This design was run with modified .lib files in place of the original ASAP7 PDK's. Gate delays, capacitances and power were changed (see the excerpt below), so these are not the results of the original ASAP7. The PDK's .lef, .gds and wire RC files are unchanged.

### src/rtl/jts16_vrom_slots.sv
// Video ROM responder: three single-entry caches (char, scroll, map) sharing one SDRAM read port.
// A client whose address misses is fetched by priority char > scr1 > map1.
module jts16_vrom_slots #(
  parameter logic [21:0] CHAR_OFFSET = 22'h0,
  parameter logic [21:0] MAP_OFFSET  = 22'h0,
  parameter logic [21:0] SCR_OFFSET  = 22'h0
) (
  input  logic        clk,
  input  logic        rst_n,
  input  logic [12:0] char_addr,
  output logic        char_ok,
  output logic [31:0] char_data,
  input  logic [13:0] map1_addr,
  output logic        map1_ok,
  output logic [15:0] map1_data,
  input  logic [15:0] scr1_addr,
  output logic        scr1_ok,
  output logic [31:0] scr1_data,
  output logic        sdram_req,
  output logic [21:0] sdram_addr,
  input  logic        sdram_ack,
  input  logic        sdram_rdy,
  input  logic [31:0] sdram_dout
);

  localparam int unsigned AW = 22;
  localparam int unsigned CW = 13;
  localparam int unsigned MW = 14;
  localparam int unsigned SW = 16;
  localparam int unsigned NC = 3;

  typedef enum logic [1:0] {IDLE = 2'd0, WAIT_ACK = 2'd1, WAIT_DATA = 2'd2} state_t;
  typedef enum logic [1:0] {CL_CHAR = 2'd0, CL_SCR = 2'd1, CL_MAP = 2'd2} client_t;

  state_t  state, state_nx;
  client_t win_id, pick_id_c;
  logic [SW-1:0] win_addr, pick_addr_c;
  logic [AW-1:0] pick_sdram_c;
  logic [NC-1:0] need_q, need_c;
  logic          start_c, store_c;

  logic [CW-1:0] char_lat_addr;
  logic [31:0]   char_lat_data;
  logic          char_valid;
  logic [MW-1:0] map_lat_addr;
  logic [15:0]   map_lat_data;
  logic          map_valid;
  logic [SW-1:0] scr_lat_addr;
  logic [31:0]   scr_lat_data;
  logic          scr_valid;

  // Hit status follows the live client address in the same cycle
  assign char_ok   = char_valid && (char_addr == char_lat_addr);
  assign map1_ok   = map_valid  && (map1_addr == map_lat_addr);
  assign scr1_ok   = scr_valid  && (scr1_addr == scr_lat_addr);
  assign char_data = char_lat_data;
  assign map1_data = map_lat_data;
  assign scr1_data = scr_lat_data;

  always_ff @(posedge clk or negedge rst_n) begin
    if (!rst_n) state <= IDLE;
    else        state <= state_nx;
  end

  always_comb begin
    state_nx = state;
    case (state)
      IDLE:      if (|need_q) state_nx = WAIT_ACK;
      WAIT_ACK:  if (sdram_ack) state_nx = sdram_rdy ? IDLE : WAIT_DATA;
      WAIT_DATA: if (sdram_rdy) state_nx = IDLE;
      default:   state_nx = IDLE;
    endcase
  end

  // Arbitration, request/store strobes and the miss detector
  always_comb begin
    start_c      = 1'b0;
    store_c      = 1'b0;
    pick_id_c    = CL_MAP;
    pick_addr_c  = SW'(map1_addr);
    pick_sdram_c = MAP_OFFSET + AW'({map1_addr[13:1], 1'b0});
    if (need_q[0]) begin
      pick_id_c    = CL_CHAR;
      pick_addr_c  = SW'(char_addr);
      pick_sdram_c = CHAR_OFFSET + AW'({char_addr, 1'b0});
    end else if (need_q[1]) begin
      pick_id_c    = CL_SCR;
      pick_addr_c  = scr1_addr;
      pick_sdram_c = SCR_OFFSET + AW'({scr1_addr, 1'b0});
    end
    case (state)
      IDLE:      start_c = |need_q;
      WAIT_ACK:  store_c = sdram_ack & sdram_rdy;
      WAIT_DATA: store_c = sdram_rdy;
      default:   ;
    endcase
    need_c[0] = !char_valid || (char_addr != char_lat_addr);
    need_c[1] = !scr_valid  || (scr1_addr != scr_lat_addr);
    need_c[2] = !map_valid  || (map1_addr != map_lat_addr);
    // The served client's compare is one cycle stale on the store edge
    if (store_c) begin
      case (win_id)
        CL_CHAR: need_c[0] = 1'b0;
        CL_SCR:  need_c[1] = 1'b0;
        default: need_c[2] = 1'b0;
      endcase
    end
  end

  always_ff @(posedge clk or negedge rst_n) begin
    if (!rst_n) begin
      need_q        <= '0;
      win_id        <= CL_CHAR;
      win_addr      <= '0;
      sdram_req     <= 1'b0;
      sdram_addr    <= '0;
      char_lat_addr <= '0;
      char_lat_data <= '0;
      char_valid    <= 1'b0;
      map_lat_addr  <= '0;
      map_lat_data  <= '0;
      map_valid     <= 1'b0;
      scr_lat_addr  <= '0;
      scr_lat_data  <= '0;
      scr_valid     <= 1'b0;
    end else begin
      need_q <= need_c;
      if (start_c) begin
        win_id     <= pick_id_c;
        win_addr   <= pick_addr_c;
        sdram_addr <= pick_sdram_c;
        sdram_req  <= 1'b1;
      end else if (state == WAIT_ACK && sdram_ack) begin
        sdram_req  <= 1'b0;
      end
      if (store_c) begin
        case (win_id)
          CL_CHAR: begin
            char_lat_addr <= CW'(win_addr);
            char_lat_data <= sdram_dout;
            char_valid    <= 1'b1;
          end
          CL_SCR: begin
            scr_lat_addr <= win_addr;
            scr_lat_data <= sdram_dout;
            scr_valid    <= 1'b1;
          end
          default: begin
            map_lat_addr <= MW'(win_addr);
            map_lat_data <= win_addr[0] ? sdram_dout[31:16] : sdram_dout[15:0];
            map_valid    <= 1'b1;
          end
        endcase
      end
    end
  end

endmodule

### config.mk
export PLATFORM = asap7
export DESIGN_NAME = jts16_vrom_slots
export DESIGN_NICKNAME = d
export VERILOG_FILES = /design/src/rtl/jts16_vrom_slots.sv
export SDC_FILE = /design/constraint.sdc
export NUM_CORES = 1
export LEC_CHECK = 0
export BC_NLDM_LIB_FILES = /design/modified/asap7sc7p5t_AO_RVT_FF_nldm_211120.lib /design/modified/asap7sc7p5t_INVBUF_RVT_FF_nldm_220122.lib /design/modified/asap7sc7p5t_OA_RVT_FF_nldm_211120.lib /design/modified/asap7sc7p5t_SIMPLE_RVT_FF_nldm_211120.lib /design/modified/asap7sc7p5t_SEQ_RVT_FF_nldm_220123.lib
export BUFFER_PORTS_ARGS = -buffer_cell BUFx2_ASAP7_75t_R
export CAP_MARGIN = 25
export CORE_UTILIZATION = 40
export CORNER = BC
export DETAILED_ROUTE_END_ITERATION = 8
export GPL_ROUTABILITY_DRIVEN = 0
export MAX_ROUTING_LAYER = M5
export PLACE_DENSITY = 0.68
export SYNTH_ARGS = -nofsm -noshare
export SYNTH_HDL_FRONTEND = slang
export SYNTH_SLANG_ARGS = --single-unit
### constraint.sdc
# times in ps, capacitances in fF
create_clock -name clk -period 200 [get_ports clk]
set_input_delay 40 -clock clk [delete_from_list [all_inputs] [get_ports clk]]
set_output_delay 40 -clock clk [all_outputs]
set_load 1 [all_outputs]
### asap7_excerpts/config.mk
# Excerpt of asap7/config.mk
# The design's config.mk overrides what is set with ?=.
export DONT_USE_CELLS          = *x1p*_ASAP7* *xp*_ASAP7*
export DONT_USE_CELLS          += SDF* ICG*
export PLACE_DENSITY ?= 0.60
export MIN_ROUTING_LAYER       ?= M2
export MIN_CLK_ROUTING_LAYER   ?= M4
export MAX_ROUTING_LAYER       ?= M7
### asap7_excerpts/tech.lef
# Excerpt of asap7/lef/asap7_tech_1x_201209.lef
LAYER M2
  TYPE ROUTING ;
  DIRECTION HORIZONTAL ;
  WIDTH 0.018 ;
  PITCH 0.045 0.036 ;
END M2
LAYER M3
  TYPE ROUTING ;
  DIRECTION VERTICAL ;
  PITCH 0.036 ;
  WIDTH 0.018 ;
END M3
LAYER M4
  TYPE ROUTING ;
  DIRECTION HORIZONTAL ;
  PITCH 0.048 ;
  WIDTH 0.024 ;
END M4
LAYER M5
  TYPE ROUTING ;
  DIRECTION VERTICAL ;
  PITCH 0.048 ;
  WIDTH 0.024 ;
END M5
LAYER M6
  TYPE ROUTING ;
  DIRECTION HORIZONTAL ;
  PITCH 0.064 ;
  WIDTH 0.032 ;
END M6
LAYER M7
  TYPE ROUTING ;
  DIRECTION VERTICAL ;
  PITCH 0.064 ;
  WIDTH 0.032 ;
  TYPE ROUTING ;
  DIRECTION VERTICAL ;
END M7
# Excerpt of asap7/lef/asap7sc7p5t_28_R_1x_220121a.lef
SITE asap7sc7p5t
  CLASS CORE ;
  SIZE 0.054 BY 0.270 ;
END asap7sc7p5t
### asap7_excerpts/setRC.tcl
# Excerpt of asap7/setRC.tcl
# Resistance in kohm and capacitance in fF, per um of wire. Final timing uses extracted values instead.
set_layer_rc -layer M2 -resistance 4.62311E-02 -capacitance 1.84542E-01
set_layer_rc -layer M3 -resistance 3.63251E-02 -capacitance 1.53955E-01
set_layer_rc -layer M4 -resistance 2.03083E-02 -capacitance 1.89434E-01
set_layer_rc -layer M5 -resistance 1.93005E-02 -capacitance 1.71593E-01
set_layer_rc -layer M6 -resistance 1.18619E-02 -capacitance 1.76146E-01
set_layer_rc -layer M7 -resistance 1.25311E-02 -capacitance 1.47030E-01
set_wire_rc -signal -resistance 3.23151E-02 -capacitance 1.73323E-01
set_wire_rc -clock -resistance 5.13971E-02 -capacitance 1.44549E-01
### asap7_excerpts/modified/cells.lib
/* Modified .lib (not the original ASAP7 values) */
/* An excerpt, not the whole library; the values are the modified ones that the flow read. It holds,
   for a selection of cell families, the type with the most instances after synthesis (run 1). Some
   cells of the worst setup path after layout (run 1) are included. Some of that path's arcs have
   their delay table, with only the index points near the path's slews and loads. Further tables are
   examples, with their first few index points only. All files have the units and conditions of the
   first. Everything else is left out. */
/* /design/modified/asap7sc7p5t_AO_RVT_FF_nldm_211120.lib (modified) */
library (asap7sc7p5t_AO_RVT_FF_nldm_211120) {
  delay_model : table_lookup;
  capacitive_load_unit (1,ff);
  leakage_power_unit : "1pW";
  time_unit : "1ps";
  voltage_unit : "1V";
  nom_voltage : 0.77;
  lu_table_template (delay_template_7x7_x1) {
    variable_1 : input_net_transition;
    variable_2 : total_output_net_capacitance;
  }
  power_lut_template (power_template_7x7_x1) {
    variable_1 : input_transition_time;
    variable_2 : total_output_net_capacitance;
  }
  cell (AO21x1_ASAP7_75t_R) {
    area : 0.08748;
    leakage_power () {
      value : 182.074;
    }
    pin (Y) {
      direction : output;
      function : "(A1 * A2) + (B)";
      timing () {
        related_pin : "A1";
        timing_sense : positive_unate;
        timing_type : combinational;
        cell_rise (delay_template_7x7_x1) {
          index_1 ("5, 10");
          index_2 ("0.72, 1.44");
          values ( \
            "8.85996, 10.4944", \
            "9.49082, 11.128" \
          );
        }
      }
      internal_power () {
        related_pin : "B";
        when : "(!A1 * !A2)";
        rise_power (power_template_7x7_x1) {
          index_1 ("5, 10, 20");
          index_2 ("0.72, 1.44");
          values ( \
            "0.117089, 0.122598", \
            "0.111467, 0.116", \
            "0.108175, 0.112284" \
          );
        }
      }
    }
    pin (A1) {
      direction : input;
      capacitance : 0.78121;
      rise_capacitance : 0.78121;
      fall_capacitance : 0.770612;
    }
    pin (A2) {
      direction : input;
      capacitance : 0.799058;
      rise_capacitance : 0.799058;
      fall_capacitance : 0.798841;
    }
    pin (B) {
      direction : input;
      capacitance : 0.799423;
      rise_capacitance : 0.789791;
      fall_capacitance : 0.799423;
    }
  }
}
/* /design/modified/asap7sc7p5t_INVBUF_RVT_FF_nldm_220122.lib (modified) */
library (asap7sc7p5t_INVBUF_RVT_FF_nldm_211120) {
  lu_table_template (delay_template_7x7_x1) {
    variable_1 : input_net_transition;
    variable_2 : total_output_net_capacitance;
  }
  cell (BUFx2_ASAP7_75t_R) {
    area : 0.0729;
    leakage_power () {
      value : 140.036;
    }
    pin (Y) {
      direction : output;
      function : "A";
    }
    pin (A) {
      direction : input;
      capacitance : 0.779007;
      rise_capacitance : 0.779007;
      fall_capacitance : 0.778553;
    }
  }
  cell (BUFx3_ASAP7_75t_R) {
    area : 0.08748;
    pin (Y) {
      direction : output;
      function : "A";
      timing () {
        related_pin : "A";
        timing_sense : positive_unate;
        timing_type : combinational;
        cell_rise (delay_template_7x7_x1) {
          index_1 ("5, 10, 20");
          index_2 ("1.44, 2.88");
          values ( \
            "11.2511, 12.8726", \
            "12.734, 14.3343", \
            "15.3507, 16.9702" \
          );
        }
      }
    }
    pin (A) {
      direction : input;
      capacitance : 0.936243;
      rise_capacitance : 0.936044;
      fall_capacitance : 0.936243;
    }
  }
  cell (INVx1_ASAP7_75t_R) {
    area : 0.04374;
    leakage_power () {
      value : 62.6231;
    }
    pin (Y) {
      direction : output;
      function : "!A";
      timing () {
        related_pin : "A";
        timing_sense : negative_unate;
        timing_type : combinational;
        cell_rise (delay_template_7x7_x1) {
          index_1 ("5, 10");
          index_2 ("0.72, 1.44");
          values ( \
            "5.35398, 7.38976", \
            "6.87759, 9.12331" \
          );
        }
      }
    }
    pin (A) {
      direction : input;
      capacitance : 0.642693;
      rise_capacitance : 0.642657;
      fall_capacitance : 0.642693;
    }
  }
}
/* /design/modified/asap7sc7p5t_OA_RVT_FF_nldm_211120.lib (modified) */
library (asap7sc7p5t_OA_RVT_FF_nldm_211120) {
  lu_table_template (delay_template_7x7_x1) {
    variable_1 : input_net_transition;
    variable_2 : total_output_net_capacitance;
  }
  cell (OA21x2_ASAP7_75t_R) {
    area : 0.10206;
    leakage_power () {
      value : 316.109;
    }
    pin (Y) {
      direction : output;
      function : "(A1 * B) + (A2 * B)";
      timing () {
        related_pin : "A1";
        timing_sense : positive_unate;
        timing_type : combinational;
        cell_rise (delay_template_7x7_x1) {
          index_1 ("5, 10");
          index_2 ("1.44, 2.88, 5.76");
          values ( \
            "11.5195, 13.3833, 16.5759", \
            "12.5959, 14.4601, 17.6502" \
          );
        }
      }
    }
    pin (A1) {
      direction : input;
      capacitance : 0.8657;
      rise_capacitance : 0.854168;
      fall_capacitance : 0.8657;
    }
    pin (A2) {
      direction : input;
      capacitance : 0.907886;
      rise_capacitance : 0.907886;
      fall_capacitance : 0.907789;
    }
    pin (B) {
      direction : input;
      capacitance : 0.890849;
      rise_capacitance : 0.890849;
      fall_capacitance : 0.880953;
    }
  }
}
/* /design/modified/asap7sc7p5t_SIMPLE_RVT_FF_nldm_211120.lib (modified) */
library (asap7sc7p5t_SIMPLE_RVT_FF_nldm_250407) {
  lu_table_template (delay_template_7x7) {
    variable_1 : input_net_transition;
    variable_2 : total_output_net_capacitance;
  }
  power_lut_template (power_template_7x7) {
    variable_1 : input_transition_time;
    variable_2 : total_output_net_capacitance;
  }
  cell (AND2x2_ASAP7_75t_R) {
    area : 0.08748;
    cell_leakage_power : 122.462;
    leakage_power () {
      value : 122.462;
    }
    pin (Y) {
      direction : output;
      function : "(A * B)";
    }
    pin (A) {
      direction : input;
      capacitance : 0.644701;
      rise_capacitance : 0.644701;
      fall_capacitance : 0.631829;
    }
    pin (B) {
      direction : input;
      capacitance : 0.657793;
      rise_capacitance : 0.656798;
      fall_capacitance : 0.657793;
    }
  }
  cell (AND4x1_ASAP7_75t_R) {
    area : 0.10206;
    pin (Y) {
      direction : output;
      function : "(A * B * C * D)";
      timing () {
        related_pin : "A";
        timing_sense : positive_unate;
        timing_type : combinational;
        cell_rise (delay_template_7x7) {
          index_1 ("5, 10, 20, 40");
          index_2 ("0.72, 1.44, 2.88, 5.76");
          values ( \
            "21.3184, 24.55, 29.9746, 39.3791", \
            "22.6149, 25.845, 31.2561, 40.6648", \
            "25.5171, 28.7325, 34.1272, 43.5453", \
            "29.7553, 33.0314, 38.5825, 48.1571" \
          );
        }
      }
    }
    pin (A) {
      direction : input;
      capacitance : 0.749653;
      rise_capacitance : 0.748282;
      fall_capacitance : 0.749653;
    }
    pin (B) {
      direction : input;
      capacitance : 0.699799;
      rise_capacitance : 0.699799;
      fall_capacitance : 0.68778;
    }
    pin (C) {
      direction : input;
      capacitance : 0.697807;
      rise_capacitance : 0.697807;
      fall_capacitance : 0.68472;
    }
    pin (D) {
      direction : input;
      capacitance : 0.718264;
      rise_capacitance : 0.718264;
      fall_capacitance : 0.704347;
    }
  }
  cell (AND5x2_ASAP7_75t_R) {
    area : 0.2916;
    pin (Y) {
      direction : output;
      function : "(A * B * C * D * E)";
      timing () {
        related_pin : "A";
        timing_sense : positive_unate;
        timing_type : combinational;
        cell_rise (delay_template_7x7) {
          index_1 ("5, 10, 20");
          index_2 ("5.76, 11.52, 23.04");
          values ( \
            "32.5313, 42.6914, 60.7983", \
            "33.8532, 44.0325, 62.1264", \
            "36.6463, 46.7972, 64.9311" \
          );
        }
      }
    }
    pin (A) {
      direction : input;
      capacitance : 1.23876;
      rise_capacitance : 1.23494;
      fall_capacitance : 1.23876;
    }
    pin (B) {
      direction : input;
      capacitance : 1.184;
      rise_capacitance : 1.184;
      fall_capacitance : 1.14865;
    }
    pin (C) {
      direction : input;
      capacitance : 1.22024;
      rise_capacitance : 1.22024;
      fall_capacitance : 1.18459;
    }
    pin (D) {
      direction : input;
      capacitance : 1.18228;
      rise_capacitance : 1.18228;
      fall_capacitance : 1.14257;
    }
    pin (E) {
      direction : input;
      capacitance : 1.16892;
      rise_capacitance : 1.16892;
      fall_capacitance : 1.12916;
    }
  }
  cell (NAND2x1_ASAP7_75t_R) {
    area : 0.08748;
    cell_leakage_power : 189.859;
    leakage_power () {
      value : 189.859;
    }
    pin (Y) {
      direction : output;
      function : "(!A) + (!B)";
      timing () {
        related_pin : "A";
        timing_sense : negative_unate;
        timing_type : combinational;
        cell_rise (delay_template_7x7) {
          index_1 ("5, 10");
          index_2 ("0.72, 1.44");
          values ( \
            "8.76308, 11.0256", \
            "10.6152, 12.8913" \
          );
        }
      }
      internal_power () {
        related_pin : "B";
        rise_power (power_template_7x7) {
          index_1 ("5, 10");
          index_2 ("0.72, 1.44, 2.88");
          values ( \
            "0.209784, 0.229361, 0.247274", \
            "0.191335, 0.208321, 0.228077" \
          );
        }
      }
    }
    pin (A) {
      direction : input;
      capacitance : 1.28399;
      rise_capacitance : 1.28399;
      fall_capacitance : 1.24392;
    }
    pin (B) {
      direction : input;
      capacitance : 1.28585;
      rise_capacitance : 1.28394;
      fall_capacitance : 1.28585;
    }
  }
  cell (NOR2x1_ASAP7_75t_R) {
    area : 0.08748;
    cell_leakage_power : 64.6808;
    leakage_power () {
      value : 64.6808;
    }
    pin (Y) {
      direction : output;
      function : "(!A * !B)";
      timing () {
        related_pin : "A";
        timing_sense : negative_unate;
        timing_type : combinational;
        cell_rise (delay_template_7x7) {
          index_1 ("5, 10, 20");
          index_2 ("0.72, 1.44");
          values ( \
            "6.38392, 8.16131", \
            "7.53061, 9.36473", \
            "9.00791, 11.1947" \
          );
        }
      }
    }
    pin (A) {
      direction : input;
      capacitance : 1.43806;
      rise_capacitance : 1.38963;
      fall_capacitance : 1.43806;
    }
    pin (B) {
      direction : input;
      capacitance : 1.45753;
      rise_capacitance : 1.45753;
      fall_capacitance : 1.45494;
    }
  }
  cell (OR4x1_ASAP7_75t_R) {
    area : 0.10206;
    cell_leakage_power : 129.751;
    leakage_power () {
      value : 129.751;
    }
    pin (Y) {
      direction : output;
      function : "(A) + (B) + (C) + (D)";
      timing () {
        related_pin : "A";
        timing_sense : positive_unate;
        timing_type : combinational;
        cell_rise (delay_template_7x7) {
          index_1 ("5, 10, 20");
          index_2 ("0.72, 1.44");
          values ( \
            "7.55183, 9.11107", \
            "8.63085, 10.192", \
            "10.1182, 11.7105" \
          );
        }
      }
    }
    pin (A) {
      direction : input;
      capacitance : 0.735762;
      rise_capacitance : 0.735762;
      fall_capacitance : 0.734026;
    }
    pin (B) {
      direction : input;
      capacitance : 0.687282;
      rise_capacitance : 0.674401;
      fall_capacitance : 0.687282;
    }
    pin (C) {
      direction : input;
      capacitance : 0.685814;
      rise_capacitance : 0.671626;
      fall_capacitance : 0.685814;
    }
    pin (D) {
      direction : input;
      capacitance : 0.706096;
      rise_capacitance : 0.69067;
      fall_capacitance : 0.706096;
    }
  }
  cell (TIEHIx1_ASAP7_75t_R) {
    area : 0.04374;
    cell_leakage_power : 2.19671;
    leakage_power () {
      value : 2.19671;
    }
    pin (H) {
      direction : output;
      function : "1";
    }
  }
  cell (XNOR2x2_ASAP7_75t_R) {
    area : 0.16038;
    cell_leakage_power : 338.059;
    leakage_power () {
      value : 338.059;
    }
    pin (Y) {
      direction : output;
      function : "(A * B) + (!A * !B)";
    }
    pin (A) {
      direction : input;
      capacitance : 1.2554;
      rise_capacitance : 1.24796;
      fall_capacitance : 1.2554;
    }
    pin (B) {
      direction : input;
      capacitance : 1.17663;
      rise_capacitance : 1.17663;
      fall_capacitance : 1.06513;
    }
  }
  cell (XOR2x2_ASAP7_75t_R) {
    area : 0.16038;
    pin (Y) {
      direction : output;
      function : "(A * !B) + (!A * B)";
      timing () {
        related_pin : "A";
        timing_sense : non_unate;
        timing_type : combinational;
        cell_rise (delay_template_7x7) {
          index_1 ("10, 20");
          index_2 ("1.44, 2.88, 5.76");
          values ( \
            "18.2221, 20.1427, 23.4064", \
            "20.1149, 22.0372, 25.3028" \
          );
        }
      }
    }
    pin (A) {
      direction : input;
      capacitance : 1.15516;
      rise_capacitance : 1.06571;
      fall_capacitance : 1.15516;
    }
    pin (B) {
      direction : input;
      capacitance : 1.25482;
      rise_capacitance : 1.25482;
      fall_capacitance : 1.24723;
    }
  }
}
/* /design/modified/asap7sc7p5t_SEQ_RVT_FF_nldm_220123.lib (modified) */
library (asap7sc7p5t_SEQ_RVT_FF_nldm_220123) {
  lu_table_template (delay_template_7x7) {
    variable_1 : input_net_transition;
    variable_2 : total_output_net_capacitance;
  }
  power_lut_template (passive_power_template_7x1) {
    variable_1 : input_transition_time;
  }
  cell (DFFASRHQNx1_ASAP7_75t_R) {
    area : 0.37908;
    leakage_power () {
      value : 413.756;
    }
    pin (QN) {
      direction : output;
      function : "IQN";
      timing () {
        related_pin : "CLK";
        timing_sense : non_unate;
        timing_type : rising_edge;
        cell_fall (delay_template_7x7) {
          index_1 ("5, 10, 20");
          index_2 ("0.72, 1.44, 2.88");
          values ( \
            "29.9484, 33.1614, 38.3404", \
            "31.2048, 34.4219, 39.6015", \
            "33.5026, 36.7146, 41.9013" \
          );
        }
      }
    }
    pin (CLK) {
      direction : input;
      capacitance : 0.538373;
      rise_capacitance : 0.538373;
      fall_capacitance : 0.538165;
      internal_power () {
        when : "(!D * !RESETN * !SETN * !QN)";
        rise_power (passive_power_template_7x1) {
          index_1 ("5, 10");
          values ( \
            "0.197355, 0.194499" \
          );
        }
      }
    }
    pin (D) {
      direction : input;
      capacitance : 0.667069;
      rise_capacitance : 0.667069;
      fall_capacitance : 0.663947;
    }
    pin (RESETN) {
      direction : input;
      capacitance : 0.859113;
      rise_capacitance : 0.859113;
      fall_capacitance : 0.856324;
    }
    pin (SETN) {
      direction : input;
      capacitance : 1.24597;
      rise_capacitance : 1.24346;
      fall_capacitance : 1.24597;
    }
    ff (IQN,IQNN) {
      clear : "!SETN";
      clocked_on : "CLK";
      next_state : "!D";
      preset : "!RESETN";
    }
  }
}
The following results are with the modified .lib, not the original.
After elaboration in Yosys (flattened, before gate mapping)
Index checks and enable logic that the tools add are counted.
Operators by class
  equal/unequal tests: 12
  multiplexer cells: 20
  bitwise gates (word level): 2
  reductions and logical operators: 19
Operator list (count)
  $mux W16: 3
  $mux W17: 2
  $eq A16 B16 Y1: 1
  $ne A16 B16 Y1: 1
  $eq A14 B14 Y1: 1
  $ne A14 B14 Y1: 1
  $eq A13 B13 Y1: 1
  $ne A13 B13 Y1: 1
  $mux W2: 6
  $mux W1: 6
  $ne A2 B2 Y1 const B: 3
  $pmux W2 S3: 1
  $reduce_and A2 Y1: 3
  $eq A2 B1 Y1 const B: 2
  $logic_and A1 B1 Y1: 4
  $logic_not A2 Y1: 2
  $logic_not A1 Y1: 3
  $logic_or A1 B1 Y1: 3
  $mux W3: 1
  $reduce_and A3 Y1: 1
  $reduce_or A3 Y1: 1
  $eq A2 B2 Y1 const B: 1
  $pmux W1 S2: 1
  $reduce_bool A2 Y1: 1
  other kinds (3): 3
Word-level totals
  bits in registers: 172
  input port bits: 79
  output and inout bits: 106

Logic depth before layout (Yosys ltp)
Gate-level depths: netlist (run 1).
  depth in word-level cells: 4
  gate-level depth with buffers: 8
  gate-level depth less buffers: 5

Least setup slack after synthesis (run 1)
Ideal clock, no wire load.
  kind: register -> register
  start point: register state[0]
  end point: register char_lat_addr[3]
  library setup time: 12.2 ps
  arrival: 164.9 ps
  data required time: 187.8 ps
  slack: 22.9 ps
  cell stages (with the launch flop): 6
  buffers on the path: 1
  period minus slack after synthesis: 177.1 ps
  cells stage by stage: DFFASRHQNx1 -> NAND2x2 -> AOI211x1 -> BUFx6f -> AND2x2 -> AOI21x1
On the way
  word-level cells in the longest chain between the ends: 3
  elaborated cells between the ends (all ways): 4
  those cells by class: eq/ne (2); mux (1); reduce/logical (1)
Ends and longest elaborated chain
  start: declaration: line 35  | state_t state, state_nx;
  start signal: assignment: line 62  | else state <= state_nx;
  $eq A2 B2 Y1 / $eq A2 B1 Y1 (equally long branches): line 91  | case (state)
  $pmux W1 S2 (*): line 91
  $reduce_and A2 Y1 (no line) (*)
  end signal: assignment: line 139  | char_lat_addr <= CW'(win_addr);
  end: declaration: line 42  | logic [CW-1:0] char_lat_addr;
Mark *: on every way between the ends. The rest lies on a longest branch, timed or not.
A chain may end at the register's enable or synchronous reset.

Final worst setup path (run 1)
  start point: register scr_lat_addr[12]
  end point: output scr1_ok
On the way
  word-level cells in the longest chain between the ends: 2
Ends and longest elaborated chain
  start: declaration: line 48  | logic [SW-1:0] scr_lat_addr;
  start signal: assignment: line 144  | scr_lat_addr <= win_addr;
  $eq A16 B16 Y1: line 55  | assign scr1_ok = scr_valid && (scr1_addr == scr_lat_addr);
  $logic_and A1 B1 Y1: line 55
  end: declaration: line 17  | output logic scr1_ok,
No other way between the ends.

The excerpt's cells in the synthesized netlist (run 1)
Instances and area
  DFFASRHQNx1: count 164, total area 62.169 um^2
  INVx1: count 134, total area 5.861 um^2
  AO21x1: count 116, total area 10.148 um^2
  NAND2x1: count 69, total area 6.036 um^2
  AND2x2: count 66, total area 5.774 um^2
  OA21x2: count 50, total area 5.103 um^2
  BUFx2: count 35, total area 2.552 um^2
  XNOR2x2: count 18, total area 2.887 um^2
  XOR2x2: count 11, total area 1.764 um^2
  BUFx3: count 8, total area 0.700 um^2
  NOR2x1: count 7, total area 0.612 um^2
  OR4x1: count 6, total area 0.612 um^2
  AND4x1: count 2, total area 0.204 um^2
  AND5x2: count 1, total area 0.292 um^2
  TIEHIx1: count 1, total area 0.044 um^2
  types not in the excerpt (19): count 105, total area 12.845 um^2
  total: count 793, total area 117.602 um^2

Slew, load and delay along the final worst setup path (run 1)
Extracted parasitics: loads include the wires, and delays are computed at the effective capacitance, not at the whole load.
Launch
  kind: register -> output
  launch clock arrival: 69.3 ps
Arcs
  DFFASRHQNx1: timing arc CLK -> QN, transitions rise -> fall, input wire delay 0.0 ps, input transition 13.9 ps, fanout 2, output load 2.30 fF, arc delay 38.3 ps
  XOR2x2: timing arc A -> Y, transitions fall -> rise, input wire delay 0.2 ps, input transition 19.9 ps, fanout 1, output load 2.17 fF, arc delay 20.9 ps
  AND4x1: timing arc A -> Y, transitions rise -> rise, input wire delay 0.7 ps, input transition 8.7 ps, fanout 1, output load 0.79 fF, arc delay 22.6 ps
  AND4x1: timing arc A -> Y, transitions rise -> rise, input wire delay 0.0 ps, input transition 11.9 ps, fanout 1, output load 1.90 fF, arc delay 28.0 ps
  AND5x2: timing arc A -> Y, transitions rise -> rise, input wire delay 0.3 ps, input transition 19.8 ps, fanout 2, output load 2.19 fF, arc delay 30.2 ps
  BUFx3: timing arc A -> Y, transitions rise -> rise, input wire delay 0.3 ps, input transition 15.9 ps, fanout 1, output load 1.38 fF, arc delay 14.2 ps
At the end point
  arrival: 225.1 ps
  data required time: 160.0 ps
  slack: -65.1 ps

The following results are with the modified .lib, not the original.
==> impl_metrics.json, run 1 <==
{
  "grt_pass1_wl_mm": 4.48,
  "cts_max_level": 4,
  "core.rowCount": 63,
  "worstSkewPairLatency_ps": 69,
  "report.final.slew_viol_count": 0,
  "p_total_mw": 4.79,
  "tightest_slew_ps": 94.1,
  "cap_viol_max_count": 0,
  "grt.total_usage": 0.127,
  "numCtsBuffers": 17,
  "drtIter0Drc": 217,
  "place_area_um2": 141,
  "crit_path_start_kind": "flop",
  "skew_ps": 6.33,
  "dp_hpwl_mm": 2.16,
  "rsz0062_at_grt": "yes",
  "wl_m3_mm": 1.36,
  "coreArea_um2": 291,
  "dr.pass1.iters": 6,
  "fin_area_um2": 152,
  "max_freq_mhz": 3770,
  "synthFlopType": "DFFASRHQNx1",
  "wirelength_mm": 2.90,
  "placed_cells": 1249,
  "hold_violations": 0,
  "syn_area_um2": 118,
  "pin_count": 185,
  "cp.required_ps": 160,
  "max_slew_margin": 0.706,
  "drc": 0,
  "final_antenna_net_count": 0,
  "yosys_register_bits": 164,
  "finalCritPeriodShare": 1.33,
  "ctsRootBufferMaster": "BUFx4",
  "finalCriticalPeriod_ps": 265,
  "final.setup.tns_ps": -143,
  "initial_utilization": 0.404,
  "layout_common_cells": "241 x BUFx2, 164 x DFFASRHQNx1, 164 x TIEHIx1",
  "drive_gt1_frac": 0.420,
  "regArea_um2": 62.2,
  "ys_types": 34,
  "synthCells": 793,
  "clk_pin_slew_ps": 14,
  "violations": "negative setup slack",
  "die_h_um": 19.1,
  "syn_to_final_growth_pct": 29.3,
  "hp-class": "in2reg",
  "grt_pass1_vias": 8194,
  "critPathKind": "reg2out",
  "async_reset_ff_frac": 1.00,
  "wl_m4_um": 321,
  "cp-end-kind": "output pin",
  "clk_path_buf_depth": 2,
  "synth_warnings": 1,
  "status": "complete, but fails checks",
  "hold-worst-slack_ps": 2.42,
  "grt_max_degree": 38,
  "worstPathMaxFanout": 2,
  "fp.dieW_um": 19.1,
  "cts.sinks": 164,
  "multiInputGateArea_um2": 45.3,
  "wl_per_cell_um": 2.14,
  "via_per_inst": 6.62,
  "power_leakage_nw": 158,
  "n_antenna_cell": 0,
  "cts_tree": "done",
  "fin_cells": 1357,
  "layout_commonest_cell": "BUFx2",
  "overflow": 0,
  "dp_slack_ps": -12.2,
  "syn_avg_cell_area_um2": 0.148,
  "n_fill_cell": 1524,
  "fin_ws_ps": -65.1,
  "vdd_drop_max_uv": 11100,
  "setup_viol": 3,
  "postLayoutCoreUtil": 0.522,
  "nNetsFinal": 1297,
  "ys_seq_area_frac": 0.529,
  "drt-m2-wl_mm": 1.11,
  "die_area_um2": 367,
  "io_buffers": 178,
  "p_per_area_mw_per_mm2": 31500,
  "worstPathArrival_ps": 225,
  "via_count": 8982
}
[cell type report]
class,count,share of cell area
Sequential cell,164,0.409
Tie cell,170,0.0489
Multi-Input combinational cell,443,0.298
Clock buffer,17,0.0222
Clock inverter,15,0.0120
Tap cell,126,0.0242
Inverter,135,0.0391
Timing Repair Buffer,287,0.147
[repair_timing]
item | in CTS | in global routing
resized for setup | 3 | 0
hold endpoints to repair | 112 | 1
hold buffers | 66 | 1
pin swaps | 12 | 1
setup endpoints to repair | 3 | 3
setup buffers | 6 | 3
[worst paths after layout]
kind,slack [ps],start,cells after the start,end
max,-65,scr_lat_addr[12]$_DFFE_PN0P_,5,scr1_ok
max reg2reg,9,state[1]$_DFFE_PN0P_,6,map1_data[7]$_DFFE_PN0P_
max in group asynchronous,158,rst_n,3,scr1_data[12]$_DFFE_PN0P_
min,2,sdram_dout[28],3,scr1_data[28]$_DFFE_PN0P_
min in group asynchronous,8,rst_n,3,char_lat_addr[3]$_DFFE_PN0P_
min reg2reg,32,map1_data[5]$_DFFE_PN0P_,1,map1_data[5]$_DFFE_PN0P_
[cells in the mapped netlist (6+ instances only)]
cell type,number,area (µm²)
XNOR2x2,18,2.89
OR4x1,6,0.612
DFFASRHQNx1,164,62.2
BUFx3,8,0.700
AO21x2,6,0.612
OA21x2,50,5.10
AND2x2,66,5.77
INVx1,134,5.86
NOR2x1,7,0.612
OA211x2,36,4.20
AO21x1,116,10.1
BUFx2,35,2.55
NAND2x1,69,6.04
AO221x1,6,0.875
XOR2x2,11,1.76
AOI21x1,19,2.22
[registers in the layout, summed over array words and instances (netlist names)]
name           cells
map1_data         16
char_valid         1
win_addr          15
map_lat_addr      14
sdram_addr        15
scr_lat_addr      16
map_valid          1
need_q             3
scr1_data         32
char_lat_addr     13
win_id             2
sdram_req          1
scr_valid          1
state              2
char_data         32
[power by group]
group	switching [mW]	internal (mW)
Sequential	0.325	1.15
Clock	0.574	0.368
Combinational	1.29	1.08
Total	2.19	2.60
[per-layer routing]
layer	global-route usage	up-vias	share of wire
M7	-	-	0
M6	-	0	0
M3	0.189	652	0.47
M5	0.0271	0	0.037
M1	-	3228	-
M2	0.240	4979	0.38
M4	0.0238	123	0.11
[cell families after synthesis]
| group | Yosys count | synth area share |
|---|---|---|
| compound gates | 250 | 0.219 |
| other cells | 2 | 0.000744 |
| simple gates | 164 | 0.126 |
| xor+xnor | 29 | 0.0395 |
| buf+inv | 184 | 0.0852 |
| flops | 164 | 0.529 |
[worst max-delay path, stage by stage, from the launching register on]
cell and delay (ps):
DFFASRHQNx1 38, XOR2x2 21, AND4x1 23, AND4x1 28, AND5x2 30, BUFx3 14
(Power assumes the default switching activity.)
==> inputs of run 2 (changes only) <==
--- a/config.mk
+++ b/config.mk
@@ -7,7 +7,6 @@
 export LEC_CHECK = 0
 export BC_NLDM_LIB_FILES = /design/modified/asap7sc7p5t_AO_RVT_FF_nldm_211120.lib /design/modified/asap7sc7p5t_INVBUF_RVT_FF_nldm_220122.lib /design/modified/asap7sc7p5t_OA_RVT_FF_nldm_211120.lib /design/modified/asap7sc7p5t_SIMPLE_RVT_FF_nldm_211120.lib /design/modified/asap7sc7p5t_SEQ_RVT_FF_nldm_220123.lib
 export BUFFER_PORTS_ARGS = -buffer_cell BUFx2_ASAP7_75t_R
-export CAP_MARGIN = 25
 export CORE_UTILIZATION = 40
 export CORNER = BC
 export DETAILED_ROUTE_END_ITERATION = 8
==> constraint.sdc (replaced) <==
# times in ps, capacitances in fF
create_clock -name clk -period 200 [get_ports clk]
set_input_delay 30 -clock clk [delete_from_list [all_inputs] [get_ports clk]]
set_output_delay 30 -clock clk [all_outputs]
set_load 1 [all_outputs]
The following results are with the modified .lib, not the original.
==> impl_metrics.json, run 2 (same netlist as run 1, synthesis figures left out) <==
{
  "hold-worst-slack_ps": 2.85,
  "worstPathArrival_ps": 226,
  "pin_count": 185,
  "max_slew_margin": 0.690,
  "fin_cells": 1437,
  "die_h_um": 19.1,
  "place_area_um2": 141,
  "postLayoutCoreUtil": 0.541,
  "setup_viol": 3,
  "cts_tree": "done",
  "via_per_inst": 6.57,
  "hold_start": "sdram_dout[6]",
  "dr.pass1.iters": 4,
  "p_per_area_mw_per_mm2": 30700,
  "grt_max_degree": 44,
  "n_antenna_cell": 0,
  "cap_viol_max_count": 0,
  "skew_ps": 5.19,
  "cp-end-kind": "output pin",
  "power_leakage_nw": 163,
  "crit_path_start_kind": "flop",
  "wl_m3_mm": 1.41,
  "wl_m4_um": 339,
  "core.rowCount": 63,
  "nNetsFinal": 1379,
  "clk_pin_slew_ps": 14,
  "cp.required_ps": 170,
  "finalCriticalPeriod_ps": 256,
  "grt_pass1_vias": 8341,
  "coreArea_um2": 291,
  "rsz0062_at_grt": "yes",
  "cts.sinks": 164,
  "via_count": 9438,
  "overflow": 0,
  "cts_max_level": 4,
  "clk_path_buf_depth": 2,
  "layout_common_cells": "324 x BUFx2, 164 x DFFASRHQNx1, 164 x TIEHIx1",
  "max_freq_mhz": 3900,
  "wirelength_mm": 3.00,
  "n_fill_cell": 1440,
  "drc": 0,
  "worstSkewPairLatency_ps": 70,
  "hp-class": "in2reg",
  "r2r_start": "state[1]$_DFFE_PN0P_",
  "initial_utilization": 0.404,
  "dp_hpwl_mm": 2.13,
  "critPathLaunch": "scr_lat_addr[12]$_DFFE_PN0P_",
  "tightest_slew_ps": 99.2,
  "drtIter0Drc": 210,
  "finalCritPeriodShare": 1.28,
  "wl_per_cell_um": 2.09,
  "critPathKind": "reg2out",
  "final_antenna_net_count": 0,
  "fin_ws_ps": -56.1,
  "drt-m2-wl_mm": 1.13,
  "violations": "negative setup slack",
  "p_total_mw": 4.84,
  "layout_commonest_cell": "BUFx2",
  "numCtsBuffers": 17,
  "die_area_um2": 367,
  "drive_gt1_frac": 0.455,
  "status": "complete, but fails checks",
  "hold_violations": 0,
  "vdd_drop_max_uv": 10100,
  "grt_pass1_wl_mm": 4.51,
  "syn_to_final_growth_pct": 33.9,
  "placed_cells": 1246,
  "ctsRootBufferMaster": "BUFx4",
  "io_buffers": 178,
  "grt.total_usage": 0.129,
  "fin_area_um2": 157,
  "fp.dieW_um": 19.1,
  "report.final.slew_viol_count": 0,
  "worstPathMaxFanout": 2
}
[run 2: layout make-up]
| cell class | instances | area, µm² | share of cell area |
|---|---|---|---|
| sequential | 164 | 62.2 | 0.395 |
| multi-input combinational | 443 | 45.3 | 0.288 |
| timing repair buffer | 369 | 28.1 | 0.178 |
| tie | 170 | 7.44 | 0.0472 |
| inverter | 135 | 5.95 | 0.0378 |
| clock buffer | 21 | 3.83 | 0.0244 |
| tap | 126 | 3.67 | 0.0233 |
| clock inverter | 9 | 0.948 | 0.00602 |
[run 2: routing by layer]
layer  vias to the layer above  track usage  share of wire
M1                        3390            -              -
M2                        5204        0.241           0.38
M3                         715        0.191           0.47
M4                         129       0.0274           0.11
M5                           0       0.0278          0.037
M6                           0            -              0
M7                           -            -              0
[run 2: what timing repair did]
item,in CTS,in global routing
pin swaps,14,4
setup buffers,8,3
resized for setup,3,0
hold buffers,128,22
setup endpoints to repair,3,3
endpoints found under the hold margin,125,28
[run 2: per-stage QoR]
stage,TNS (ps),setup WS (ps)
finish,-115,-56.1
global route,-135,-63.0
CTS,-118,-57.1
detailed placement,0,6.83
global placement,0,7.81
floorplan,0,22.9
[run 2: path summary, 6_finish.rpt]
path / cells after the start / slack, ps / to
min: 4 / 3 / char_data[6]$_DFFE_PN0P_
max reg2reg: 6 / 9 / map1_data[10]$_DFFE_PN0P_
min in group asynchronous: 4 / 9 / sdram_addr[3]$_DFFE_PN0P_
min reg2reg: 1 / 32 / map1_data[11]$_DFFE_PN0P_
max: 5 / -56 / scr1_ok
max in group asynchronous: 4 / 154 / scr1_data[16]$_DFFE_PN0P_
[run 2: critical path, stage by stage, from the launching register on]
cell and delay (ps):
DFFASRHQNx1 38, XOR2x2 21, AND4x1 23, AND4x1 28, AND5x2 30, BUFx3 14
[run 2: report_power, final]
group / internal, mW / switching, mW
Sequential: 1.15 / 0.318
Clock: 0.394 / 0.523
Combinational: 1.13 / 1.33
Total: 2.67 / 2.17
==> inputs of run 3 (changes only) <==
==> constraint.sdc (replaced) <==
# times in ps, capacitances in fF
create_clock -name clk -period 200 [get_ports clk]
set_input_delay 20 -clock clk [delete_from_list [all_inputs] [get_ports clk]]
set_output_delay 20 -clock clk [all_outputs]
set_load 1 [all_outputs]
The following results are with the modified .lib, not the original.
==> impl_metrics.json, run 3 (same netlist as run 1, synthesis figures left out) <==
{
  "grt_max_degree": 35,
  "final_antenna_net_count": 0,
  "layout_commonest_cell": "BUFx2",
  "vdd_drop_max_uv": 11000,
  "skew_ps": 5.65,
  "cts_max_level": 4,
  "die_h_um": 19.1,
  "hold_violations": 0,
  "wl_m3_mm": 1.46,
  "regArea_um2": 62.2,
  "setup_viol": 3,
  "rsz0062_at_grt": "yes",
  "postLayoutCoreUtil": 0.555,
  "overflow": 0,
  "hold-worst-slack_ps": 0.952,
  "dp_hpwl_mm": 2.17,
  "fp.dieW_um": 19.1,
  "violations": "negative setup slack",
  "worstPathArrival_ps": 224,
  "fin_ws_ps": -43.6,
  "dr.pass1.iters": 4,
  "finalCritPeriodShare": 1.22,
  "drc": 0,
  "max_slew_margin": 0.574,
  "clk_pin_slew_ps": 14,
  "wl_per_cell_um": 2.07,
  "fin_cells": 1473,
  "grt.total_usage": 0.133,
  "cp-end-kind": "output pin",
  "drt-m2-wl_mm": 1.09,
  "n_fill_cell": 1456,
  "core.rowCount": 63,
  "clk_path_buf_depth": 2,
  "cap_viol_max_count": 0,
  "dp_slack_ps": 19.7,
  "p_per_area_mw_per_mm2": 30600,
  "multiInputGateArea_um2": 45.3,
  "via_count": 9646,
  "n_antenna_cell": 0,
  "report.final.slew_viol_count": 0,
  "grt_pass1_vias": 8872,
  "coreArea_um2": 291,
  "io_buffers": 178,
  "initial_utilization": 0.404,
  "power_leakage_nw": 168,
  "die_area_um2": 367,
  "tightest_slew_ps": 136,
  "hp-class": "in2reg",
  "via_per_inst": 6.55,
  "final.setup.tns_ps": -88.3,
  "crit_path_start_kind": "flop",
  "drive_gt1_frac": 0.471,
  "critPathKind": "reg2out",
  "pin_count": 185,
  "status": "complete, but fails checks",
  "cp.required_ps": 180,
  "wirelength_mm": 3.05,
  "layout_common_cells": "358 x BUFx2, 164 x DFFASRHQNx1, 164 x TIEHIx1",
  "finalCriticalPeriod_ps": 244,
  "worstPathMaxFanout": 2,
  "max_freq_mhz": 4110,
  "drtIter0Drc": 187,
  "placed_cells": 1245,
  "numCtsBuffers": 17,
  "worstSkewPairLatency_ps": 69,
  "grt_pass1_wl_mm": 4.69,
  "cts.sinks": 164,
  "cts_tree": "done",
  "ctsRootBufferMaster": "BUFx4",
  "nNetsFinal": 1413,
  "syn_to_final_growth_pct": 37.5,
  "wl_m4_um": 377
}
-- run 3: worst max-delay path: stages, from the launching register on --
cell and delay [ps]:
DFFASRHQNx1 39, XOR2x2 19, AND4x1 25, AND4x1 27, AND5x2 29, BUFx3 15
-- run 3: routing by layer --
layer | GRT usage | up-vias | part of all wire
M2 | 0.239 | 5232 | 0.36
M6 | - | 0 | 0
M7 | - | - | 0
M5 | 0.0301 | 0 | 0.042
M3 | 0.207 | 818 | 0.48
M4 | 0.0252 | 136 | 0.12
M1 | - | 3460 | -
-- run 3: power breakdown --
part | leakage [nW] | switching [mW] | internal, mW
clock network | 7.70 | 0.593 | 0.383
registers | 41.6 | 0.323 | 1.15
logic | 118 | 1.35 | 1.15
-- run 3: metrics by stage --
| step | cell area (µm²) | total power [mW] |
|---|---|---|
| detailed placement | 141 | 3.79 |
| global placement | 141 | 3.77 |
| global route | 162 | 5.12 |
| CTS | 161 | 4.93 |
| floorplan | 125 | 3.19 |
| finish | 162 | 4.94 |
-- run 3: layout make-up --
cell class | count | area share
inverters | 135 | 0.0369
multi-input cells | 443 | 0.280
clock buffers | 18 | 0.0216
tie cells | 170 | 0.0460
repair buffers | 403 | 0.190
flip-flops and latches | 164 | 0.385
clock inverters | 14 | 0.0173
well taps | 126 | 0.0227
-- run 3: repair_timing --
action / 4_1_cts / 5_1_grt
resized for setup: 3 / 1
hold buffers: 179 / 5
gates cloned: 0 / 0
setup endpoints to repair: 3 / 11
setup buffers: 9 / 3
hold endpoints to repair: 147 / 8
pin swaps: 12 / 2
-- run 3: final timing paths --
| path | slack [ps] | end | start | cells past startpoint |
|---|---|---|---|---|
| setup / recovery | -44 | scr1_ok | scr_lat_addr[2]$_DFFE_PN0P_ | 5 |
| hold / removal | 1 | map1_data[2]$_DFFE_PN0P_ | sdram_dout[2] | 6 |
| hold reg to reg | 32 | map1_data[5]$_DFFE_PN0P_ | map1_data[5]$_DFFE_PN0P_ | 1 |
| min in group asynchronous | 12 | map_lat_addr[1]$_DFFE_PN0P_ | rst_n | 5 |
| setup reg to reg | 7 | sdram_addr[13]$_DFFE_PN0P_ | state[0]$_DFFE_PN0P_ | 7 |
| max in group asynchronous | 129 | map_lat_addr[4]$_DFFE_PN0P_ | rst_n | 5 |
